File: src/rtl/regfile_alu_core.sv
// rtl/regfile_alu_core.sv - 16x32 register file with combinational 13-op ALU and registered compare flags
module regfile_alu_core #(
    parameter int WIDTH = 32,
    parameter int DEPTH = 16,
    localparam int AW   = $clog2(DEPTH),
    localparam int SW   = $clog2(WIDTH)
) (
    input  logic             clk,
    input  logic             rst,
    input  logic             wr_en,
    input  logic [AW-1:0]    wr_addr,
    input  logic [WIDTH-1:0] wr_data,
    input  logic [AW-1:0]    rd_addr1,
    output logic [WIDTH-1:0] rd_data1,
    input  logic [AW-1:0]    rd_addr2,
    output logic [WIDTH-1:0] rd_data2,
    input  logic [12:0]      alu_op,
    input  logic [WIDTH-1:0] alu_a,
    input  logic [WIDTH-1:0] alu_b,
    output logic [WIDTH-1:0] alu_result,
    output logic             flag_gt,
    output logic             flag_et
);

    localparam logic [WIDTH-1:0] ONE = {{(WIDTH-1){1'b0}}, 1'b1};

    logic [WIDTH-1:0] regs [DEPTH];

    always_ff @(posedge clk or negedge rst) begin
        if (!rst) begin
            for (int i = 0; i < DEPTH; i++) begin
                regs[i] <= '0;
            end
        end else if (wr_en) begin
            regs[wr_addr] <= wr_data;
        end
    end

    assign rd_data1 = regs[rd_addr1];
    assign rd_data2 = regs[rd_addr2];

    // Division runs on magnitudes so MIN / -1 wraps naturally instead of overflowing.
    logic [WIDTH-1:0] abs_a, abs_b, div_den, uquo, urem, quo, rem;
    logic [SW-1:0]    shamt;

    assign abs_a   = alu_a[WIDTH-1] ? -alu_a : alu_a;
    assign abs_b   = alu_b[WIDTH-1] ? -alu_b : alu_b;
    assign div_den = (alu_b == '0) ? ONE : abs_b;
    assign uquo    = abs_a / div_den;
    assign urem    = abs_a % div_den;
    assign shamt   = alu_b[SW-1:0];

    always_comb begin
        quo = (alu_a[WIDTH-1] ^ alu_b[WIDTH-1]) ? -uquo : uquo;
        rem = alu_a[WIDTH-1] ? -urem : urem;
        if (alu_b == '0) begin
            quo = '1;
            rem = alu_a;
        end
    end

    // Lowest set bit of alu_op wins.
    always_comb begin
        alu_result = '0;
        if      (alu_op[0])  alu_result = alu_a + alu_b;
        else if (alu_op[1])  alu_result = alu_a - alu_b;
        else if (alu_op[2])  alu_result = '0;
        else if (alu_op[3])  alu_result = alu_a * alu_b;
        else if (alu_op[4])  alu_result = quo;
        else if (alu_op[5])  alu_result = rem;
        else if (alu_op[6])  alu_result = alu_a << shamt;
        else if (alu_op[7])  alu_result = alu_a >> shamt;
        else if (alu_op[8])  alu_result = $unsigned($signed(alu_a) >>> shamt);
        else if (alu_op[9])  alu_result = alu_a | alu_b;
        else if (alu_op[10]) alu_result = alu_a & alu_b;
        else if (alu_op[11]) alu_result = ~alu_b;
        else if (alu_op[12]) alu_result = alu_b;
    end

    logic cmp_sel;
    assign cmp_sel = alu_op[2] & ~alu_op[1] & ~alu_op[0];

    always_ff @(posedge clk or negedge rst) begin
        if (!rst) begin
            flag_gt <= 1'b0;
            flag_et <= 1'b0;
        end else if (cmp_sel) begin
            flag_gt <= $signed(alu_a) > $signed(alu_b);
            flag_et <= alu_a == alu_b;
        end
    end

endmodule

File: config.mk
export PLATFORM = ihp-sg13g2
export DESIGN_NAME = regfile_alu_core
export DESIGN_NICKNAME = d
export VERILOG_FILES = /design/src/rtl/regfile_alu_core.sv
export SDC_FILE = /design/constraint.sdc
export NUM_CORES = 2
export LEC_CHECK = 0
export ABC_CLOCK_PERIOD_IN_PS = 55000
export BUFFER_PORTS_ARGS = -buffer_cell sg13g2_buf_1
export CAP_MARGIN = 15
export CORE_ASPECT_RATIO = 0.8
export CORE_MARGIN = 24
export CORE_UTILIZATION = 50
export DETAILED_ROUTE_END_ITERATION = 8
export HOLD_SLACK_MARGIN = 0.03
export PLACE_DENSITY = 0.73
export SETUP_SLACK_MARGIN = 0.02
export SYNTH_ARGS = -nofsm -noshare
export SYNTH_HDL_FRONTEND = slang
export SYNTH_SLANG_ARGS = --single-unit
File: constraint.sdc
create_clock -name clk -period 55 [get_ports clk]
set_input_delay 8.25 -clock clk [delete_from_list [all_inputs] [get_ports clk]]
set_output_delay 8.25 -clock clk [all_outputs]
set_load 0.01 [all_outputs]
# Yosys cells after proc, flatten, opt, wreduce, memory -nomap -nowiden
# Index checks and enable logic that the tools add are counted.
[totals] register_bits=514 elab_cells=78
[op_classes] magnitude_cmp=5 add_sub_neg=6 bitwise=11 reduce_logical=2 shift=3 n_mul=1 mux=29 n_eq_ne=1 div=2
[ops] cell="$mux W32" count=25
[ops] cell="$bwmux W512" count=1
[ops] cell="$bmux W32 S4" count=2
[ops] cell="$demux W32 S4" count=1
[ops] cell="$neg A32 Y32" count=4
[ops] cell="$add A32 B32 Y32" count=1
[ops] cell="$and A32 B32 Y32" count=1
[ops] cell="$div A32 B32 Y32" count=1
[ops] cell="$eq A32 B32 Y1" count=1
[ops] cell="$gt A32 B32 Y1" count=1
[ops] cell="$logic_not A32 Y1" count=1
[ops] cell="$mod A32 B32 Y32" count=1
[ops] cell="$mul A32 B32 Y32" count=1
[ops] cell="$not A32 Y32" count=1
[ops] cell="$or A32 B32 Y32" count=1
[ops] cell="$shl A32 B5 Y32" count=1
[ops] cell="$shr A32 B5 Y32" count=1
[ops] cell="$sshr A32 B5 Y32" count=1
[ops] cell="$sub A32 B32 Y32" count=1
[ops] cell="$ge A5 B5 Y1 const B" count=3
[ops] cell="$not A4 Y5" count=3
[ops] cell="$lt A5 B1 Y1 const B" count=1
[ops] cell="$and A1 B1 Y1" count=2
[ops] cell="$not A1 Y1" count=2
[ops] cell="2 further kinds" count=2

# Logic depth before layout (Yosys ltp)
[depth] word_depth=13 ltp_mapped=414 depth_no_buf=266

# Least setup slack after synthesis
# OpenSTA, ideal clock, no wires.
[synth_path] kind="input -> output" start="input alu_a[1]" end="output alu_result[29]" n_path_buf=122 t_arrival_ps=48925 required_ps=46750 path_slack_ps=-2175 stages=387 cell_sequence="buf_8 nor4_2 nand4_1 buf_4 or4_2 buf_8 o21ai_1 buf_8 mux2_1 nor4_1 o21ai_1 a221oi_1 or4_1 buf_4 nand3b_1 buf_8 a21o_2 o21ai_1 (+351 left out) or3_1 a22oi_1 buf_4 or3_1 nand4_1 buf_2 or4_1 buf_4 or4_1 buf_4 nor4_2 buf_8 and2_2 buf_8 a21oi_1 xor2_1 a221oi_1 or3_1"
[synth_via] elab_chain_cells=12
[synth_lines] element="start: declaration" line_no="18" text="input logic [WIDTH-1:0] alu_a,"
[synth_lines] element="$neg A32 Y32" line_no="46" text="assign abs_a = alu_a[WIDTH-1] ? -alu_a : alu_a;"
[synth_lines] element="$mux W32" line_no="46"
[synth_lines] element="$mod A32 B32 Y32" line_no="50" text="assign urem = abs_a % div_den;"
[synth_lines] element="$neg A32 Y32" line_no="55" text="rem = alu_a[WIDTH-1] ? -urem : urem;"
[synth_lines] element="$mux W32" line_no="55"
[synth_lines] element="$mux W32" line_no="56" text="if (alu_b == '0) begin"
[synth_lines] element="$mux W32" line_no="70" text="else if (alu_op[5]) alu_result = rem;"
[synth_lines] element="$mux W32" line_no="69" text="else if (alu_op[4]) alu_result = quo;"
[synth_lines] element="$mux W32" line_no="68" text="else if (alu_op[3]) alu_result = alu_a * alu_b;"
[synth_lines] element="$mux W32" line_no="67" text="else if (alu_op[2]) alu_result = '0;"
[synth_lines] element="$mux W32" line_no="66" text="else if (alu_op[1]) alu_result = alu_a - alu_b;"
[synth_lines] element="$mux W32 (*)" line_no="65" text="if (alu_op[0]) alu_result = alu_a + alu_b;"
[synth_lines] element="end: declaration" line_no="20" text="output logic [WIDTH-1:0] alu_result,"
# Every way passes the cells marked *; elsewhere a longest branch is shown, timed or not.

# Worst setup path after layout
[layout_path] start="input alu_b[3]" end="output alu_result[27]"
[layout_via] elab_chain_cells=13
[layout_lines] element="start: declaration" line_no="19" text="input logic [WIDTH-1:0] alu_b,"
[layout_lines] element="$neg A32 Y32" line_no="47" text="assign abs_b = alu_b[WIDTH-1] ? -alu_b : alu_b;"
[layout_lines] element="$mux W32" line_no="47"
[layout_lines] element="$mux W32" line_no="48" text="assign div_den = (alu_b == '0) ? ONE : abs_b;"
[layout_lines] element="$mod A32 B32 Y32" line_no="50"
[layout_lines] element="$neg A32 Y32" line_no="55"
[layout_lines] element="$mux W32" line_no="55"
[layout_lines] element="$mux W32" line_no="56"
[layout_lines] element="$mux W32" line_no="70"
[layout_lines] element="$mux W32" line_no="69"
[layout_lines] element="$mux W32" line_no="68"
[layout_lines] element="$mux W32" line_no="67"
[layout_lines] element="$mux W32" line_no="66"
[layout_lines] element="$mux W32 (*)" line_no="65"
# Marked as above.

==> results.cfg <==
[outcome]
outcome = finished with violations
failed_checks = fanout limit, setup timing

[sta]
fin_skew_ps = 0
whs_ps = 330
rsz0062_at_grt = true
setup_viol = 32
setup_ws_ps = -5280
finalCritPeriodShare = 1.10
min_period_ps = 60280
drv_fanout = 2
slew-limit-headroom = 0.592
max_freq_mhz = 16.6
tightest_slew_ps = 1020
slew_violations = 0
hold_violations = 0

[yosys]
synth_cells = 16000
yosysWarnings = 1
synthMuxAreaShare = 0.123
syn_area_per_cell_um2 = 12.8
synth_compound_area_frac = 0.197
syn_area_um2 = 204000
ys_ff_latch = 514
synth_simple_gate_area_frac = 0.242
yosysSeqAreaShare = 0.123
syn_nets = 16100
ys_types = 50
synth_flop_cell = dfrbpq_1
synth_comb_area_leader = simple AND/OR/NAND/NOR gates
synth_xor_area_frac = 0.152

[detailed_routing]
drtPass1Iterations = 6
drc_errors = 0
drt_iter0_drc = 12400
vias_per_cell = 6.76
wl_per_cell_um = 33.0
finalWirelength_um = 639000
ant_nets = 0
num_vias = 131000

[global_routing]
grt_max_degree = 17
grt_usage = 0.163
antenna_found_initial = 19
grt_pass1_wl_um = 910000
grt_pass1_vias = 123000
overflow = 0

[floorplanning]
core_um2 = 405000
dieHeight_um = 619
tap-cell-count = 0
initial_core_util = 0.504
io_pins = 222
die_x_um = 762
dieArea_um2 = 472000
rows = 150

[clock_network]
h-tree-depth = 4
clockBufferDepth = 3
cts_tree = built
clkLatencyLatePin_ps = 320
clk_pin_slew_ps = 30
numCtsBuffers = 82
postCtsHoldBufs = 0
cts_root_buffer = buf_16
cts_sinks = 514

[critical_path]
cp_slowest_cell = or4_2
end_kind = output pin
startpoint_type = input port
critPathMaxStageDelay_ps = 260
crit_arrival_ps = 52030
cpMostUsedCell = o21ai_1
path_max_fanout = 8
crit_required_ps = 46750
path_class = input port to output pin

[layout]
multi_input_area_um2 = 147000
stdcell_count = 19400
fin_nets = 19500
n_fill_cell = 23400
drive_gt1_frac = 0.0722
syn_to_final_growth_pct = 8.91
regArea_um2 = 25200

[placement]
pre_cts_ws_ps = -3960
dp_hpwl_um = 526000
port_buffers = 221
dp_cells = 18800
place.gp.congestion = 0.740

[power_and_ir_drop]
p_clk_frac = 0.095
p_seq_frac = 0.159
p_comb_frac = 0.746
intPower_w = 0.00212
ir_drop_uv = 3450
power-per-cell-area_nw_per_um2 = 18.9
leakage_nw = 12600
power.total_w = 0.00419
power.switching_w = 0.00206
switching_share = 0.492

[worst_hold_path]
hold_path.class = register to register

[run]
maxCapViolations = 0
-- cell usage in the layout, fill, tap and decap left out, types with 44 or more instances in the layout --
cell / n
nor2_2: 103
nor4_2: 52
or2_1: 309
a21o_2: 44
buf_16: 101
buf_2: 407
nor4_1: 71
nand2_2: 87
a221oi_1: 346
nand2_1: 1685
inv_1: 391
a21oi_2: 183
mux2_1: 700
buf_4: 67
o21ai_1: 1621
nand3_1: 372
or3_1: 117
a21o_1: 375
and3_1: 77
xnor2_1: 1766
xor2_1: 369
buf_1: 4889
nand4_1: 105
a22oi_1: 261
mux4_1: 323
dfrbpq_1: 514
a21oi_1: 1105
nand3b_1: 69
nor3_2: 52
nor3_1: 291
nor2b_1: 140
nand2b_1: 226
nor2_1: 1351
buf_8: 124
and2_1: 406
-- critical path, delay by kind of cell --
| family | cells | cell delay (ps) |
|---|---|---|
| AOI/OAI and AO/OA | 168 | 21900 |
| xor gates and xnor gates | 18 | 2520 |
| buffers and inverters | 81 | 9310 |
| muxes | 4 | 590 |
| and+or+nand+nor | 75 | 9430 |
-- kinds of logic (layout without fill, tap and decap cells) --
kind of cell | Yosys count | in the layout
buffers and inverters | 2636 | 6008
other | 0 | 14
multiplexers | 1031 | 1031
flip-flops | 514 | 514
AND/OR/NAND/NOR | 5736 | 5736
XOR/XNOR | 2135 | 2135
AO/OA/AOI/OAI | 3935 | 3935
-- flip-flops by register name, indices dropped and copies added (netlist names) --
signal / count
flag_et: 1
flag_gt: 1
regs: 512
-- cell type report --
cell class,instances,share of cell area
sequential,514,0.113
clock buffer,98,0.0200
timing repair buffer,5490,0.194
antenna,14,0.000343
inverter,420,0.0107
multi-input combinational,12800,0.661
-- layer usage --
metal | wire length [um] | vias to the layer above | GRT usage
Metal1 | - | 61500 | -
Metal2 | 243000 | 59900 | 0.318
Metal5 | 24400 | - | 0.0181
Metal4 | 66500 | 1019 | 0.0212
Metal3 | 305000 | 8525 | 0.297
-- stage by stage --
step | setup TNS (ps) | instance area [um2] | utilization
2_1_floorplan | -48250 | 204000 | -
3_3_place_gp | -86220 | 212000 | 0.523
3_5_place_dp | -119940 | 212000 | 0.523
4_1_cts | -92790 | 217000 | 0.536
5_1_grt | -222530 | 222000 | 0.549
6_report | -161310 | 222000 | 0.549
-- Yosys cell counts, types with 92 or more instances --
library cell     n  share of area
nor2b_1        142         0.0063
inv_1          394          0.011
xor2_1         369          0.026
or3_1          117         0.0073
nand3_1        372          0.017
buf_4          342          0.024
nor2_1        1393          0.050
mux2_1         702          0.062
a21oi_2        105         0.0075
xnor2_1       1766           0.13
mux4_1         323          0.060
o21ai_1       1621          0.072
nand2b_1       235          0.010
a21oi_1       1183          0.053
dfrbpq_1       514           0.12
nand2_1       1712          0.061
a21o_1         382          0.024
nor3_1         320          0.014
nor4_1          92         0.0049
a221oi_1       346          0.025
buf_16         142          0.032
buf_2          302          0.013
or2_1          317          0.014
nand4_1        105         0.0056
buf_1         1046          0.037
a22oi_1        261          0.014
and2_1         417          0.019
buf_8          383          0.044
-- worst paths after layout --
check                               start              to  slack, ps  cells past startpoint
worst min register to register  regs[306]       regs[306]        330                      1
worst min-delay path            regs[306]       regs[306]        330                      1
worst max-delay path             alu_b[3]  alu_result[27]      -5280                    346
min in group asynchronous             rst        regs[99]       8220                      1
max in group asynchronous             rst        regs[31]      44720                      9
worst max register to register  regs[192]       regs[192]      54490                      1
-- power by group through the flow --
stage / registers [W] / logic (W) / clock network [W]
final: 0.000665 / 0.00313 / 0.000399
after global routing: 0.000671 / 0.00332 / 0.000402
after CTS: 0.000663 / 0.00296 / 0.000387
after detailed placement: 0.000662 / 0.00293 / 0
after global placement: 0.000657 / 0.00288 / 0
after floorplan: 0.000646 / 0.00206 / 0
-- repair_timing --
action,in CTS,in global routing
pin swaps,96,652
setup buffers,122,393
endpoints found under the setup margin,32,32
gates cloned,0,0
resized for setup,36,422
(Power assumes the default switching activity.)
